==> config.mk <==
export PLATFORM = asap7
export DESIGN_NAME = mem_wb_stage_flat
export DESIGN_NICKNAME = d
export VERILOG_FILES = /design/src/rtl/mem_wb_stage_pkg.sv /design/src/rtl/mem_wb_stage_if.sv /design/src/rtl/mem_wb_stage_pipe_skid_buf.sv /design/src/rtl/mem_wb_stage.sv /design/src/flat_wrapper.sv
export SDC_FILE = /design/constraint.sdc
export NUM_CORES = 1
export LEC_CHECK = 0
export ABC_AREA = 1
export BUFFER_PORTS_ARGS = -buffer_cell BUFx2_ASAP7_75t_R
export CAP_MARGIN = 40
export CORE_MARGIN = 2
export CORE_UTILIZATION = 61
export CORNER = BC
export DETAILED_ROUTE_END_ITERATION = 7
export MAX_ROUTING_LAYER = M5
export PLACE_DENSITY_LB_ADDON = 0.25
export SLEW_MARGIN = 15
export SYNTH_ARGS = -nofsm -noshare
export SYNTH_HDL_FRONTEND = slang
export SYNTH_SLANG_ARGS = --single-unit
==> constraint.sdc <==
# times in ps, capacitances in fF
create_clock -name clk -period 523 [get_ports clk]
set_clock_uncertainty 10 [all_clocks]
set_input_delay 52.3 -clock clk [delete_from_list [all_inputs] [get_ports clk]]
set_output_delay 52.3 -clock clk [all_outputs]
set_load 5 [all_outputs]
==> src/rtl/mem_wb_stage_pkg.sv <==
// Shared definitions for the MEM->WB pipeline register: default widths,
// skid-buffer occupancy encoding and the packed write-back entry.
package mem_wb_stage_pkg;

  localparam int MEMWB_DATA_W = 64;
  localparam int MEMWB_ADDR_W = 5;

  // Encoding is {head_valid, skid_valid}; 2'b01 is unreachable by construction.
  typedef enum logic [1:0] {
    SKID_EMPTY = 2'b00,
    SKID_ONE   = 2'b10,
    SKID_TWO   = 2'b11
  } skid_state_e;

  typedef struct packed {
    logic                    wreg;
    logic [MEMWB_ADDR_W-1:0] rd_addr;
    logic [MEMWB_DATA_W-1:0] data;
  } memwb_entry_t;

endpackage

==> src/rtl/mem_wb_stage_if.sv <==
// Bundle between the MEM stage, the MEM/WB register and the regfile write port.
// The master modport is the surrounding pipeline; the slave modport is the stage.
interface mem_wb_stage_if
  import mem_wb_stage_pkg::*;
#(
  parameter int DATA_W = MEMWB_DATA_W,
  parameter int ADDR_W = MEMWB_ADDR_W
);

  // Handshake: a transfer happens on a rising edge where valid && ready are both
  // high; valid never waits on ready, and in_ready_o never looks at out_ready_i.
  logic              flush_i;
  logic              in_valid_i;
  logic              in_ready_o;
  logic [ADDR_W-1:0] rd_addr_i;
  logic              wreg_i;
  logic [DATA_W-1:0] wdata_i;

  logic              out_valid_o;
  logic              out_ready_i;
  logic [ADDR_W-1:0] rd_addr_o;
  logic              wreg_o;
  logic [DATA_W-1:0] wdata_o;

  logic              fwd_valid_o;
  logic [ADDR_W-1:0] fwd_rd_addr_o;
  logic [DATA_W-1:0] fwd_wdata_o;

  skid_state_e       dbg_state;

  modport master (
    output flush_i, in_valid_i, rd_addr_i, wreg_i, wdata_i, out_ready_i,
    input  in_ready_o, out_valid_o, rd_addr_o, wreg_o, wdata_o,
    input  fwd_valid_o, fwd_rd_addr_o, fwd_wdata_o, dbg_state
  );

  modport slave (
    input  flush_i, in_valid_i, rd_addr_i, wreg_i, wdata_i, out_ready_i,
    output in_ready_o, out_valid_o, rd_addr_o, wreg_o, wdata_o,
    output fwd_valid_o, fwd_rd_addr_o, fwd_wdata_o, dbg_state
  );

endinterface

==> src/rtl/mem_wb_stage_pipe_skid_buf.sv <==
// Generic 2-entry valid/ready skid buffer with flush. Head (H) drives the output,
// skid (S) absorbs one extra entry so in_ready depends only on registered state.
module pipe_skid_buf
  import mem_wb_stage_pkg::*;
#(
  parameter int WIDTH = 8
) (
  input  logic             clk,
  input  logic             rst,
  input  logic             flush,
  input  logic             in_valid,
  output logic             in_ready,
  input  logic [WIDTH-1:0] in_data,
  output logic             out_valid,
  input  logic             out_ready,
  output logic [WIDTH-1:0] out_data,
  output logic             skid_valid,
  output logic [WIDTH-1:0] skid_data,
  output skid_state_e      state
);

  skid_state_e      state_q;
  skid_state_e      state_d;
  logic [1:0]       state_bits;
  logic [WIDTH-1:0] h_q;
  logic [WIDTH-1:0] s_q;
  logic             accept;
  logic             pop;
  logic             load_h;
  logic             load_s;
  logic             move_s;

  assign state_bits = state_q;
  assign out_valid  = state_bits[1];
  assign skid_valid = state_bits[0];
  assign in_ready   = !skid_valid && !rst;
  assign accept     = in_valid && in_ready;
  assign pop        = out_valid && out_ready;
  assign out_data   = h_q;
  assign skid_data  = s_q;
  assign state      = state_q;

  always_comb begin
    state_d = state_q;
    load_h  = 1'b0;
    load_s  = 1'b0;
    move_s  = 1'b0;
    case (state_q)
      SKID_EMPTY: begin
        if (accept) begin
          state_d = SKID_ONE;
          load_h  = 1'b1;
        end
      end
      SKID_ONE: begin
        if (accept && pop) begin
          load_h = 1'b1;
        end else if (accept) begin
          state_d = SKID_TWO;
          load_s  = 1'b1;
        end else if (pop) begin
          state_d = SKID_EMPTY;
        end
      end
      SKID_TWO: begin
        if (pop) begin
          state_d = SKID_ONE;
          move_s  = 1'b1;
        end
      end
      default: state_d = SKID_EMPTY;
    endcase
    // A pop still retires the head this cycle; everything else is dropped.
    if (flush) begin
      state_d = SKID_EMPTY;
      load_h  = 1'b0;
      load_s  = 1'b0;
      move_s  = 1'b0;
    end
  end

  always_ff @(posedge clk) begin
    if (rst) begin
      state_q <= SKID_EMPTY;
      h_q     <= '0;
      s_q     <= '0;
    end else begin
      state_q <= state_d;
      if (load_h) begin
        h_q <= in_data;
      end else if (move_s) begin
        h_q <= s_q;
      end
      if (load_s) begin
        s_q <= in_data;
      end
    end
  end

  a_no_skid_without_head: assert property (
    @(posedge clk) disable iff (rst) !(!out_valid && skid_valid)
  );

endmodule

==> src/rtl/mem_wb_stage.sv <==
// MEM->WB pipeline register: skid-buffered handshake, flush, x0 write
// suppression and a bypass port exposing the youngest held register write.
module mem_wb_stage
  import mem_wb_stage_pkg::*;
#(
  parameter int DATA_W        = MEMWB_DATA_W,
  parameter int ADDR_W        = MEMWB_ADDR_W,
  parameter bit ZERO_SUPPRESS = 1'b1
) (
  input logic           clk,
  input logic           rst,
  mem_wb_stage_if.slave bus
);

  localparam int PW = 1 + ADDR_W + DATA_W;

  logic              wreg_cap;
  logic [PW-1:0]     in_payload;
  logic [PW-1:0]     h_payload;
  logic [PW-1:0]     s_payload;
  logic              h_v;
  logic              s_v;
  logic              in_ready;

  logic              h_wreg;
  logic [ADDR_W-1:0] h_rd;
  logic [DATA_W-1:0] h_data;
  logic              s_wreg;
  logic [ADDR_W-1:0] s_rd;
  logic [DATA_W-1:0] s_data;

  // Writes to x0 still flow through so WB sees the retirement, just without wreg.
  assign wreg_cap   = bus.wreg_i && !(ZERO_SUPPRESS && (bus.rd_addr_i == '0));
  assign in_payload = {wreg_cap, bus.rd_addr_i, bus.wdata_i};

  pipe_skid_buf #(
    .WIDTH(PW)
  ) u_skid (
    .clk        (clk),
    .rst        (rst),
    .flush      (bus.flush_i),
    .in_valid   (bus.in_valid_i),
    .in_ready   (in_ready),
    .in_data    (in_payload),
    .out_valid  (h_v),
    .out_ready  (bus.out_ready_i),
    .out_data   (h_payload),
    .skid_valid (s_v),
    .skid_data  (s_payload),
    .state      (bus.dbg_state)
  );

  assign h_wreg = h_payload[PW-1];
  assign h_rd   = h_payload[DATA_W +: ADDR_W];
  assign h_data = h_payload[DATA_W-1:0];
  assign s_wreg = s_payload[PW-1];
  assign s_rd   = s_payload[DATA_W +: ADDR_W];
  assign s_data = s_payload[DATA_W-1:0];

  // Reset is synchronous, so outputs are forced quiet during the reset cycle too.
  assign bus.in_ready_o  = in_ready;
  assign bus.out_valid_o = h_v && !rst;
  assign bus.wreg_o      = h_v && h_wreg && !rst;
  assign bus.rd_addr_o   = rst ? '0 : h_rd;
  assign bus.wdata_o     = rst ? '0 : h_data;

  // S is always younger than H, so it wins when both write.
  always_comb begin
    bus.fwd_valid_o   = 1'b0;
    bus.fwd_rd_addr_o = '0;
    bus.fwd_wdata_o   = '0;
    if (!rst) begin
      if (s_v && s_wreg) begin
        bus.fwd_valid_o   = 1'b1;
        bus.fwd_rd_addr_o = s_rd;
        bus.fwd_wdata_o   = s_data;
      end else if (h_v && h_wreg) begin
        bus.fwd_valid_o   = 1'b1;
        bus.fwd_rd_addr_o = h_rd;
        bus.fwd_wdata_o   = h_data;
      end
    end
  end

endmodule

==> src/flat_wrapper.sv <==
// flat-port wrapper written by rule: the top's interface ports become plain ports
module mem_wb_stage_flat import mem_wb_stage_pkg::*;
#(
  parameter int DATA_W        = MEMWB_DATA_W,
  parameter int ADDR_W        = MEMWB_ADDR_W,
  parameter bit ZERO_SUPPRESS = 1'b1
)
  (clk, rst, bus_flush_i, bus_in_valid_i, bus_rd_addr_i, bus_wreg_i, bus_wdata_i, bus_out_ready_i, bus_in_ready_o, bus_out_valid_o, bus_rd_addr_o, bus_wreg_o, bus_wdata_o, bus_fwd_valid_o, bus_fwd_rd_addr_o, bus_fwd_wdata_o, bus_dbg_state);
  mem_wb_stage_if #(.DATA_W(DATA_W), .ADDR_W(ADDR_W)) bus_i ();
  input logic clk;
  input logic rst;
  input wire logic [$bits(bus_i.flush_i)-1:0] bus_flush_i;
  input wire logic [$bits(bus_i.in_valid_i)-1:0] bus_in_valid_i;
  input wire logic [$bits(bus_i.rd_addr_i)-1:0] bus_rd_addr_i;
  input wire logic [$bits(bus_i.wreg_i)-1:0] bus_wreg_i;
  input wire logic [$bits(bus_i.wdata_i)-1:0] bus_wdata_i;
  input wire logic [$bits(bus_i.out_ready_i)-1:0] bus_out_ready_i;
  output wire logic [$bits(bus_i.in_ready_o)-1:0] bus_in_ready_o;
  output wire logic [$bits(bus_i.out_valid_o)-1:0] bus_out_valid_o;
  output wire logic [$bits(bus_i.rd_addr_o)-1:0] bus_rd_addr_o;
  output wire logic [$bits(bus_i.wreg_o)-1:0] bus_wreg_o;
  output wire logic [$bits(bus_i.wdata_o)-1:0] bus_wdata_o;
  output wire logic [$bits(bus_i.fwd_valid_o)-1:0] bus_fwd_valid_o;
  output wire logic [$bits(bus_i.fwd_rd_addr_o)-1:0] bus_fwd_rd_addr_o;
  output wire logic [$bits(bus_i.fwd_wdata_o)-1:0] bus_fwd_wdata_o;
  output wire logic [$bits(bus_i.dbg_state)-1:0] bus_dbg_state;
  assign bus_i.flush_i = bus_flush_i;
  assign bus_i.in_valid_i = bus_in_valid_i;
  assign bus_i.rd_addr_i = bus_rd_addr_i;
  assign bus_i.wreg_i = bus_wreg_i;
  assign bus_i.wdata_i = bus_wdata_i;
  assign bus_i.out_ready_i = bus_out_ready_i;
  assign bus_in_ready_o = bus_i.in_ready_o;
  assign bus_out_valid_o = bus_i.out_valid_o;
  assign bus_rd_addr_o = bus_i.rd_addr_o;
  assign bus_wreg_o = bus_i.wreg_o;
  assign bus_wdata_o = bus_i.wdata_o;
  assign bus_fwd_valid_o = bus_i.fwd_valid_o;
  assign bus_fwd_rd_addr_o = bus_i.fwd_rd_addr_o;
  assign bus_fwd_wdata_o = bus_i.fwd_wdata_o;
  assign bus_dbg_state = bus_i.dbg_state;
  mem_wb_stage #(.DATA_W(DATA_W), .ADDR_W(ADDR_W), .ZERO_SUPPRESS(ZERO_SUPPRESS)) u_core (.clk(clk), .rst(rst), .bus(bus_i));
endmodule
==> results of run 1 <==
[flip-flops by register name, indices dropped and copies added, names as in the netlist]
signal	flops
u_core.u_skid.skid_data	70
u_core.u_skid.state	2
u_core.u_skid.out_data	70
[timing repair]
action                    4_1_cts  5_1_grt
hold buffers                   70        0
setup buffers                   0        0
hold endpoints to repair      101        0
[cell usage after synthesis]
library cell,number,area (µm²)
INVx3,1,0.07290
INVx1,152,6.648
INVx5,1,0.1021
NOR3x1,1,0.1604
AOI21x1,171,19.95
OA21x2,1,0.1021
BUFx4f,1,0.1166
NOR2x1,111,9.710
BUFx2,77,5.613
AND2x2,3,0.2624
NAND2x1,221,19.33
AO21x1,3,0.2624
DFFHQNx1,142,41.41
NAND3x1,41,6.576
OA211x2,69,8.048
BUFx5,3,0.3499
OAI21x1,109,12.71
BUFx6f,3,0.4374
AND3x1,1,0.08748
BUFx3,13,1.137
OR2x2,1,0.08748
[path summary, 6_finish.rpt]
path         cells after the start                   startpoint                     endpoint
max                              5       u_core.u_skid.state[0]           bus_fwd_wdata_o[3]
min                              4              bus_wdata_i[11]  u_core.u_skid.skid_data[11]
max reg2reg                      6       u_core.u_skid.state[0]  u_core.u_skid.skid_data[39]
min reg2reg                      1  u_core.u_skid.skid_data[62]  u_core.u_skid.skid_data[62]
[power by group through the flow]
| stage | Sequential [mW] | Clock [mW] | Combinational [mW] |
|---|---|---|---|
| 2_1_floorplan | 0.446 | 0 | 0.100 |
| 3_3_place_gp | 0.447 | 0 | 0.132 |
| 3_5_place_dp | 0.447 | 0 | 0.136 |
| 4_1_cts | 0.434 | 0.471 | 0.149 |
| 5_1_grt | 0.434 | 0.486 | 0.156 |
| 6_report | 0.434 | 0.468 | 0.149 |
[cell type report]
class,instances,area (µm²)
multi-input combinational,732,77.71
fill,1117,53.89
sequential,142,41.41
timing repair buffer,310,25.11
inverter,154,6.823
clock buffer,23,5.103
tap,108,3.149
clock inverter,8,0.9623
[kinds of logic after synthesis]
logic type	after synthesis	share of synthesized area, %
and+or+nand+nor	379	27.20
AOI/OAI and AO/OA	353	30.84
buffers and inverters	251	10.87
DFF	142	31.09
[tightest hold or removal path, cell delays in order]
cell and delay (ps):
BUFx2 11, BUFx2 14, OAI21x1 8, AOI21x1 6
[metal layers]
metal	up-vias	wire, µm
M1	4062	-
M4	143	334
M7	-	0
M3	569	1474
M2	5342	1089
M5	0	140
M6	0	0
==> Implementation_results.wiki, run 1 <==
{| class="wikitable"
! Metric !! Value
|-
| Outcome || finished clean
|-
| Number of storage elements in the synthesis netlist || 142
|-
| Final wirelength || 3.038 mm
|-
| Number of gates resized after CTS || 0
|-
| Internal power || 0.7695 mW
|-
| Worst Setup Path Type || flop to output port
|-
| DRT iter0 DRCs || 168
|-
| GRT M3 Usage || 21.21%
|-
| Detailed Routing Iterations Pass 1 || 4
|-
| Post-route cell area || 160.3 µm²
|-
| Synthesized area per cell || 0.1184 µm²
|-
| Peak-usage layer in the global routing report || M2
|-
| Area of the die || 352.5 µm²
|-
| CTS HTree Levels || 4
|-
| Hold Worst Slack || 6.356 ps
|-
| Number of clock sinks || 142
|-
| Unrepaired setup endpoints after global routing || no
|-
| GP Congestion || 0.5974
|-
| Netlist area before placement || 133.2 µm²
|-
| Max Clock Freq || 2.473 GHz
|-
| Total global routing track utilization || 13.62%
|-
| Count of maximum capacitance violations || 0
|-
| Worst slew margin || 19.66%
|-
| Worst Setup Slack, final || 118.6 ps
|-
| CTS Root Cell || BUFx4
|-
| # port buffers || 218
|-
| Worst slack at placement || 160.5 ps
|-
| Post-Route Setup TNS || 0 ps
|-
| Layout Area Growth over Synthesis || 20.34%
|-
| Vias in the first global route || 9454
|-
| Worst IR drop on VDD || 3004 µV
|-
| Sequential power share || 41.3%
|-
| Number of nets with antenna violations after detailed routing || 0
|-
| Most common cell after layout, fill and taps aside || BUFx2
|-
| Count of mapped cells out of synthesis || 1125
|-
| Die Height || 18.78 µm
|-
| M4 demand-to-capacity share in global routing || 4.197%
|-
| Synth Net Count || 1200
|-
| Slowest stage cell on the critical path || DFFHQNx1
|-
| PwrDens || 6558 nW/µm²
|-
| Final Net Count || 1432
|-
| Core area || 214.2 µm²
|-
| Final Core Density || 74.84%
|-
| Hold Vio Cnt, Final || 0
|-
| Reg-to-reg slack, setup || 207 ps
|-
| Final period util || 77.32%
|-
| Count of different cell masters after synthesis || 21
|-
| Ant diodes || 0
|-
| Fraction of layout instances using a drive strength above 1 || 30.90%
|-
| Placed instance area || 149.1 µm²
|-
| Sw Share || 26.77%
|-
| Clock Latency Late Sink || 63 ps
|-
| Data required time at the worst endpoint || 461 ps
|-
| Die Width || 18.78 µm
|-
| CTS clock-pin slew for the worst setup and hold paths || 12 ps
|-
| Delay contributed by the slowest stage of the critical path || 63 ps
|-
| Highest-count cells in the layout ignoring fill and taps || BUFx2 (288), NAND2x1 (220), AOI21x1 (171)
|-
| Net switching component of the power || 0.2813 mW
|-
| Routed len/inst || 2.057 µm
|-
| Total via count in the routed design || 10.12k
|-
| Cell family with the largest share of critical-path delay || buffers and inverters
|-
| Number of synthesis warnings || 1
|-
| Data arrival time of the critical path || 342 ps
|-
| Worst-margin pin slew || 257.1 ps
|-
| Max Transition Viols Final || 0
|-
| CP Buf/Inv Count || 3
|-
| Shortest period the worst path allows || 404.4 ps
|-
| PnR Total Power || 1.051 mW
|-
| Worst setup SP type || flop
|-
| Site row count || 54
|-
| I/O pin total || 219
|-
| Combinational power share || 14.2%
|-
| Biggest fanout along the worst timing path || 93
|-
| Number of DRC violations after detailed routing || 0
|-
| Leakage component of the power || 102.3 nW
|-
| Maximum buffer depth of the clock tree || 2
|-
| Aggregate global routing overflow || 0
|-
| Share of synthesized area occupied by flip-flops and latches || 31.09%
|-
| Filler-free cell count of the finished design || 1477
|-
| Total clock buffers created by CTS || 17
|-
| Vias per cell || 6.849
|-
| Initial standard-cell utilization of the core || 62.19%
|-
| Cell Chain, Critical Path || NOR2x2, BUFx6f, BUFx16f, OA211x2, BUFx2
|-
| Kind of end point of the critical path || output port
|-
| M2 routing resource usage after global routing || 22.40%
|-
| First-pass GRT wire length || 4.764 mm
|-
| Clock network fraction of design power || 44.5%
|-
| Sum of net half-perimeters after detailed placement || 2.129 mm
|-
| Number of placed instances with taps included || 1376
|-
| Kind of path behind the tightest hold check || input port to flop
|-
| Largest net degree at the start of global routing || 94
|-
| TritonCTS clock tree || built
|-
| Final setup viols || 0
|}
No activity file was read; power rests on OpenSTA's default activity.
==> inputs of run 2 (changes only) <==
--- a/config.mk
+++ b/config.mk
@@ -9,7 +9,7 @@
 export BUFFER_PORTS_ARGS = -buffer_cell BUFx2_ASAP7_75t_R
 export CAP_MARGIN = 40
 export CORE_MARGIN = 2
-export CORE_UTILIZATION = 61
+export CORE_UTILIZATION = 51
 export CORNER = BC
 export DETAILED_ROUTE_END_ITERATION = 7
 export MAX_ROUTING_LAYER = M5
==> constraint.sdc (replaced) <==
# times in ps, capacitances in fF
create_clock -name clk -period 351 [get_ports clk]
set_clock_uncertainty 10 [all_clocks]
set_input_delay 35.1 -clock clk [delete_from_list [all_inputs] [get_ports clk]]
set_output_delay 35.1 -clock clk [all_outputs]
set_load 5 [all_outputs]
==> run 2 against run 1 <==
The flow now finishes with violations (negative setup slack). Cell count increased by 8.1%. Total power is 49% higher. Non-clock buffer count grew 108. Register-to-register slack got worse by 150 ps. Setup slack got worse by 150 ps. Clock power up 43%. Hold slack worse by 4.7 ps. Sequential cell count is the same. Clock-buffer cell count decreased by 2. Combinational power rose by 66%. Critical endpoint is now bus_fwd_wdata_o[16]. Largest power group unchanged. Highest routed layer unchanged.
==> Implementation_results.wiki, run 2 (synthesized netlist as in run 1, its figures left out) <==
{| class="wikitable"
! Metric !! Value
|-
| Outcome || complete, but fails checks
|-
| Violations in the final reports || negative setup slack
|-
| CTS HTree Levels || 4 (unchanged)
|-
| Worst Setup Path Type || flop to output port
|-
| Number of clock sinks || 142 (unchanged)
|-
| Worst Setup Slack, final || -27.70 ps (-146.3 ps)
|-
| GP Congestion || 0.6003 (+0.49%)
|-
| M2 routing resource usage after global routing || 20.00% (-2.4 points)
|-
| Cell Chain, Critical Path || NOR2x2, BUFx24, OA211x2, BUFx2
|-
| Peak-usage layer in the global routing report || M2
|-
| Kind of path behind the tightest hold check || input port to flop
|-
| CP Buf/Inv Count || 2 (-1)
|-
| Largest net degree at the start of global routing || 139 (+48%)
|-
| Shortest period the worst path allows || 378.7 ps
|-
| Total clock buffers created by CTS || 17 (unchanged)
|-
| First-pass GRT wire length || 4.984 mm (+4.6%)
|-
| Data arrival time of the critical path || 334 ps (-8 ps)
|-
| Most common cell after layout, fill and taps aside || BUFx2
|-
| Final setup viols || 25 (+25)
|-
| Total global routing track utilization || 12.05% (-1.6 points)
|-
| Final wirelength || 3.215 mm (+5.8%)
|-
| Biggest fanout along the worst timing path || 138 (+48%)
|-
| TritonCTS clock tree || built
|-
| Worst IR drop on VDD || 4602 µV (+53%)
|-
| Detailed Routing Iterations Pass 1 || 5 (+1)
|-
| CTS Root Cell || BUFx4
|-
| Fraction of layout instances using a drive strength above 1 || 36.11% (+5.2 points)
|-
| Sum of net half-perimeters after detailed placement || 2.116 mm (-0.60%)
|-
| Data required time at the worst endpoint || 306 ps (-155 ps)
|-
| Die Height || 20.16 µm (+7.4%)
|-
| Kind of end point of the critical path || output port
|-
| Aggregate global routing overflow || 0 (unchanged)
|-
| Worst-margin pin slew || 267.7 ps (+10.56 ps)
|-
| Total via count in the routed design || 10.67k (+5.5%)
|-
| PwrDens || 9322 nW/µm² (+42%)
|-
| Post-Route Setup TNS || -438.7 ps (-438.7 ps)
|-
| Routed len/inst || 2.013 µm (-2.1%)
|-
| Layout Area Growth over Synthesis || 25.98%
|-
| M4 demand-to-capacity share in global routing || 3.801% (-0.40 points)
|-
| Die Width || 20.16 µm (+7.4%)
|-
| Slowest stage cell on the critical path || OA211x2
|-
| Ant diodes || 0 (unchanged)
|-
| Final period util || 107.9%
|-
| Max Clock Freq || 2.641 GHz
|-
| Initial standard-cell utilization of the core || 51.95% (-10 points)
|-
| CTS clock-pin slew for the worst setup and hold paths || 14 ps (+2 ps)
|-
| Vias in the first global route || 9948 (+5.2%)
|-
| Clock Latency Late Sink || 63 ps (about the same)
|-
| Vias per cell || 6.683 (-2.4%)
|-
| Area of the die || 406.4 µm² (+15%)
|-
| Final Core Density || 65.45% (-9.4 points)
|-
| Worst setup SP type || flop
|-
| Unrepaired setup endpoints after global routing || no
|-
| Count of maximum capacitance violations || 0 (unchanged)
|-
| # port buffers || 218 (unchanged)
|-
| Max Transition Viols Final || 0 (unchanged)
|-
| Hold Vio Cnt, Final || 0 (unchanged)
|-
| Leakage component of the power || 105.1 nW (+2.7%)
|-
| Maximum buffer depth of the clock tree || 2 (unchanged)
|-
| DRT iter0 DRCs || 153 (-8.9%)
|-
| Core area || 256.3 µm² (+20%)
|-
| Delay contributed by the slowest stage of the critical path || 61 ps (-2 ps)
|-
| I/O pin total || 219 (unchanged)
|-
| Final Net Count || 1541 (+7.6%)
|-
| GRT M3 Usage || 18.40% (-2.8 points)
|-
| Number of nets with antenna violations after detailed routing || 0 (unchanged)
|-
| Number of DRC violations after detailed routing || 0 (unchanged)
|-
| Cell family with the largest share of critical-path delay || compound AO/OA/AOI/OAI gates
|-
| Worst slew margin || 16.36% (-3.3 points)
|-
| Site row count || 59 (+9.3%)
|-
| Final-layout fill cell count || 1424 (+27%)
|-
| Highest-count cells in the layout ignoring fill and taps || BUFx2 (398), NAND2x1 (220), AOI21x1 (171)
|}
-- run 2: routing by layer --
metal | vias up | part of all wire [%] | wire, µm
M2 | 5684 | 38 | 1228
M4 | 142 | 10 | 327
M5 | 0 | 4.9 | 158
M6 | 0 | 0 | 0
M1 | 4283 | - | -
M7 | - | 0 | 0
M3 | 564 | 47 | 1500
-- run 2: timing repair --
item | 4_1_cts | 5_1_grt
hold endpoints to repair | 141 | 3
hold buffers | 178 | 3
endpoints found under the setup margin | 0 | 51
setup buffers | 0 | 0
resized for setup | 0 | 1
-- run 2: where the power goes --
| part | switching, mW | leakage (nW) | internal (mW) | total [mW] |
|---|---|---|---|---|
| sequential | 0.0134 | 23.4 | 0.633 | 0.646 |
| combinational | 0.143 | 76.6 | 0.105 | 0.248 |
| clock | 0.288 | 5.17 | 0.382 | 0.670 |
| total | 0.445 | 105 | 1.12 | 1.56 |
-- run 2: final cells by class --
cell class              count  area, µm²  area share [%]
multi-input cells         733      77.81           46.38
clock buffers              21      4.476           2.668
clock inverters            11      1.735           1.034
inverters                 154      6.823           4.067
flip-flops and latches    142      41.42           24.69
repair buffers            418      32.06           19.11
well taps                 118      3.441           2.051
-- run 2: final timing paths --
check | start | endpoint | slack (ps) | cells after the start
max | u_core.u_skid.state[0] | bus_fwd_wdata_o[16] | -28 | 4
min | bus_wdata_i[47] | u_core.u_skid.out_data[47] | 2 | 6
max reg2reg | u_core.u_skid.state[0] | u_core.u_skid.skid_data[31] | 57 | 6
min reg2reg | u_core.u_skid.skid_data[57] | u_core.u_skid.skid_data[57] | 30 | 1
-- run 2: stage by stage --
step	total power [mW]	area, µm²	worst slack (ps)	hold slack, ps	std cells
CTS	1.568	167.4	2.376	0.02282	1593
global route	1.598	167.8	28.76	0.03950	1597
finish	1.564	167.8	-27.70	1.640	1597
floorplan	0.8137	133.2	146.6	27.51	1125
global placement	0.8640	147.6	69.47	29.86	1381
detailed placement	0.8660	148.2	68.79	30.06	1383
-- run 2: worst reg2reg max path, stage delays in order, from the launching register on --
cell and delay [ps]:
DFFHQNx2 58, NAND3x1 35, NOR2x1 28, NAND2x2 18, BUFx6f 22, OAI21x1 93, AOI21x1 14
==> inputs of run 3 (changes only) <==
--- a/config.mk
+++ b/config.mk
@@ -14,7 +14,8 @@
 export DETAILED_ROUTE_END_ITERATION = 7
 export MAX_ROUTING_LAYER = M5
 export PLACE_DENSITY_LB_ADDON = 0.25
-export SLEW_MARGIN = 15
+export SETUP_SLACK_MARGIN = 2.0
+export SLEW_MARGIN = 25
 export SYNTH_ARGS = -nofsm -noshare
 export SYNTH_HDL_FRONTEND = slang
 export SYNTH_SLANG_ARGS = --single-unit
==> run 3 against run 2 <==
The flow finishes with violations (max-slew violations, negative setup slack). Register-to-register slack got worse by 3 ps. Global-route usage did not move. Die area unchanged. Hold slack hardly changed. Sequential cell count unchanged. Combinational power is essentially flat. Total power is essentially flat. Routed wire length barely moved.
==> Implementation_results.wiki, run 3 (synthesized netlist as in run 1, its figures left out) <==
{| class="wikitable"
! Metric !! Value
|-
| Worst Setup Slack, final || -178.5 ps (-150.8 ps)
|-
| Worst Setup EP || bus_fwd_rd_addr_o[2]
|-
| Aggregate global routing overflow || 0 (unchanged)
|-
| Die Width || 20.16 µm (unchanged)
|-
| Final setup viols || 54 (+120%)
|-
| DRT M2 WL || 1.218 mm (-0.81%)
|-
| Final Net Count || 1543 (+0.13%)
|-
| Placed instance area || 148.2 µm² (unchanged)
|-
| Post-Route Setup TNS || -6801 ps (-6362 ps)
|-
| Hold Vio Cnt, Final || 0 (unchanged)
|-
| Final period util || 150.9% (+43 points)
|-
| M3 WL post-DR || 1.497 mm (-0.20%)
|-
| Worst slack at placement || 68.79 ps (unchanged)
|-
| Violations in the final reports || max-slew violations, negative setup slack
|-
| GP Congestion || 0.6003 (unchanged)
|-
| Worst setup SP type || flop
|-
| Number of placed instances with taps included || 1383 (unchanged)
|-
| Count of maximum capacitance violations || 0 (unchanged)
|-
| Filler-free cell count of the finished design || 1599 (+0.13%)
|-
| Reg-to-reg slack, setup || 54 ps (-3 ps)
|-
| Max Clock Freq || 1.889 GHz (-28%)
|-
| Final Core Density || 65.54% (+0.091 points)
|-
| Final wirelength || 3.212 mm (about the same)
|-
| Total via count in the routed design || 10.66k (-0.15%)
|-
| Unrepaired setup endpoints after global routing || no
|-
| Highest-count cells in the layout ignoring fill and taps || BUFx2 (398), NAND2x1 (219), AOI21x1 (171)
|-
| Most common cell after layout, fill and taps aside || BUFx2
|-
| Clock Latency Late Sink || 63 ps (about the same)
|-
| Leakage component of the power || 105.5 nW (+0.39%)
|-
| Maximum buffer depth of the clock tree || 2 (unchanged)
|-
| Length in cells of the worst reg-to-reg path || 7 (+1)
|-
| Core area || 256.3 µm² (unchanged)
|-
| Number of nets with antenna violations after detailed routing || 0 (unchanged)
|-
| Number of clock sinks || 142 (unchanged)
|-
| Worst-margin pin slew || 636.7 ps (+369.0 ps)
|-
| PnR Total Power || 1.563 mW (about the same)
|-
| Total clock buffers created by CTS || 17 (unchanged)
|-
| Sum of net half-perimeters after detailed placement || 2.116 mm (unchanged)
|-
| Worst slew margin || -98.97% (-120 points)
|-
| Kind of path behind the tightest hold check || input port to flop
|-
| Launching instance or port of the critical path || u_core.u_skid.skid_data[69]
|-
| DRT iter0 DRCs || 156 (+2.0%)
|-
| First-pass GRT wire length || 4.984 mm (unchanged)
|-
| Routed len/inst || 2.009 µm (-0.22%)
|-
| Layout Area Growth over Synthesis || 26.15%
|-
| Fraction of layout instances using a drive strength above 1 || 36.26% (+0.15 points)
|-
| Worst Setup Path Type || flop to output port
|-
| CTS HTree Levels || 4 (unchanged)
|-
| Data required time at the worst endpoint || 306 ps (about the same)
|-
| # port buffers || 218 (unchanged)
|-
| Kind of end point of the critical path || output port
|-
| Ant diodes || 0 (unchanged)
|-
| Total global routing track utilization || 12.05% (unchanged)
|-
| Die Height || 20.16 µm (unchanged)
|-
| Routed length on M4 || 336 µm (+2.8%)
|-
| Vias per cell || 6.665 (-0.27%)
|-
| Final-layout fill cell count || 1423 (-0.070%)
|-
| I/O pin total || 219 (unchanged)
|-
| Detailed Routing Iterations Pass 1 || 4 (-1)
|-
| Shortest period the worst path allows || 529.5 ps (+150.8 ps)
|-
| Site row count || 59 (unchanged)
|-
| Post-route cell area || 168.0 µm² (+0.14%)
|-
| Vias in the first global route || 9948 (unchanged)
|-
| Hold Worst Slack || 1.673 ps (+0.03298 ps)
|-
| Outcome || complete, but fails checks
|-
| CTS clock-pin slew for the worst setup and hold paths || 14 ps (about the same)
|-
| Initial standard-cell utilization of the core || 51.95% (unchanged)
|-
| Max Transition Viols Final || 100 (+100)
|-
| Biggest fanout along the worst timing path || 138 (unchanged)
|-
| Critical register-to-register path startpoint || u_core.u_skid.state[0]
|-
| TritonCTS clock tree || built
|-
| Area of the die || 406.4 µm² (unchanged)
|-
| Largest net degree at the start of global routing || 139 (unchanged)
|-
| PwrDens || 9305 nW/µm² (-0.18%)
|-
| Number of DRC violations after detailed routing || 0 (unchanged)
|-
| Worst IR drop on VDD || 4587 µV (-0.33%)
|-
| Endpoint of the most critical register-to-register path || u_core.u_skid.skid_data[31]
|-
| Data arrival time of the critical path || 484 ps (+151 ps)
|-
| CTS Root Cell || BUFx4
|}
run 3: cell count changes in the layout (fill, tap and decap cells not counted), sizes merged:
cell,previous run,this run
BUF,439,441
run 3: power by group:
group / switching, mW / internal, mW / leakage (nW)
combinational: 0.143 / 0.105 / 77.0
clock: 0.287 / 0.382 / 5.17
sequential: 0.0134 / 0.633 / 23.4
total: 0.444 / 1.12 / 106
run 3: layout make-up:
cell class / count / area, µm² / share of cell area [%]
Multi-Input combinational cell: 733 / 77.87 / 46.35
Clock buffer: 21 / 4.476 / 2.664
Clock inverter: 11 / 1.735 / 1.033
Timing Repair Buffer: 420 / 32.24 / 19.19
Tap cell: 118 / 3.441 / 2.048
Inverter: 154 / 6.823 / 4.061
Sequential cell: 142 / 41.42 / 24.66
run 3: worst min-delay path by stage:
| stage | start | end | slack (ps) | depth (start not counted) |
|---|---|---|---|---|
| 2_1_floorplan | bus_wdata_i[19] | u_core.u_skid.skid_data[19] | 28 | 2 |
| 3_3_place_gp | u_core.u_skid.skid_data[34] | u_core.u_skid.skid_data[34] | 30 | 1 |
| 3_5_place_dp | u_core.u_skid.skid_data[57] | u_core.u_skid.skid_data[57] | 30 | 1 |
| 4_1_cts | bus_wdata_i[47] | u_core.u_skid.out_data[47] | 0.02 | 6 |
| 5_1_grt | bus_wdata_i[26] | u_core.u_skid.skid_data[26] | 0.04 | 5 |
| 6_report | bus_wdata_i[47] | u_core.u_skid.out_data[47] | 2 | 6 |
run 3: what timing repair did:
| action | CTS | global route |
|---|---|---|
| setup endpoints to repair | 0 | 53 |
| hold buffers | 178 | 3 |
| setup buffers | 0 | 2 |
| endpoints found under the hold margin | 141 | 3 |
| resized for setup | 0 | 2 |
run 3: critical path, stage by stage, from the launching register on:
cell,delay (ps)
DFFHQNx1,47
NOR2x2,18
BUFx24,26
OA211x2,104
BUFx2,24
run 3: per-layer routing:
layer | up-vias | share of wire, % | GRT usage [%]
M2 | 5672 | 38 | 20.00
M7 | - | 0 | -
M3 | 558 | 47 | 18.40
M5 | 0 | 5.0 | 2.920
M1 | 4287 | - | -
M4 | 140 | 10 | 3.801
M6 | 0 | 0 | -
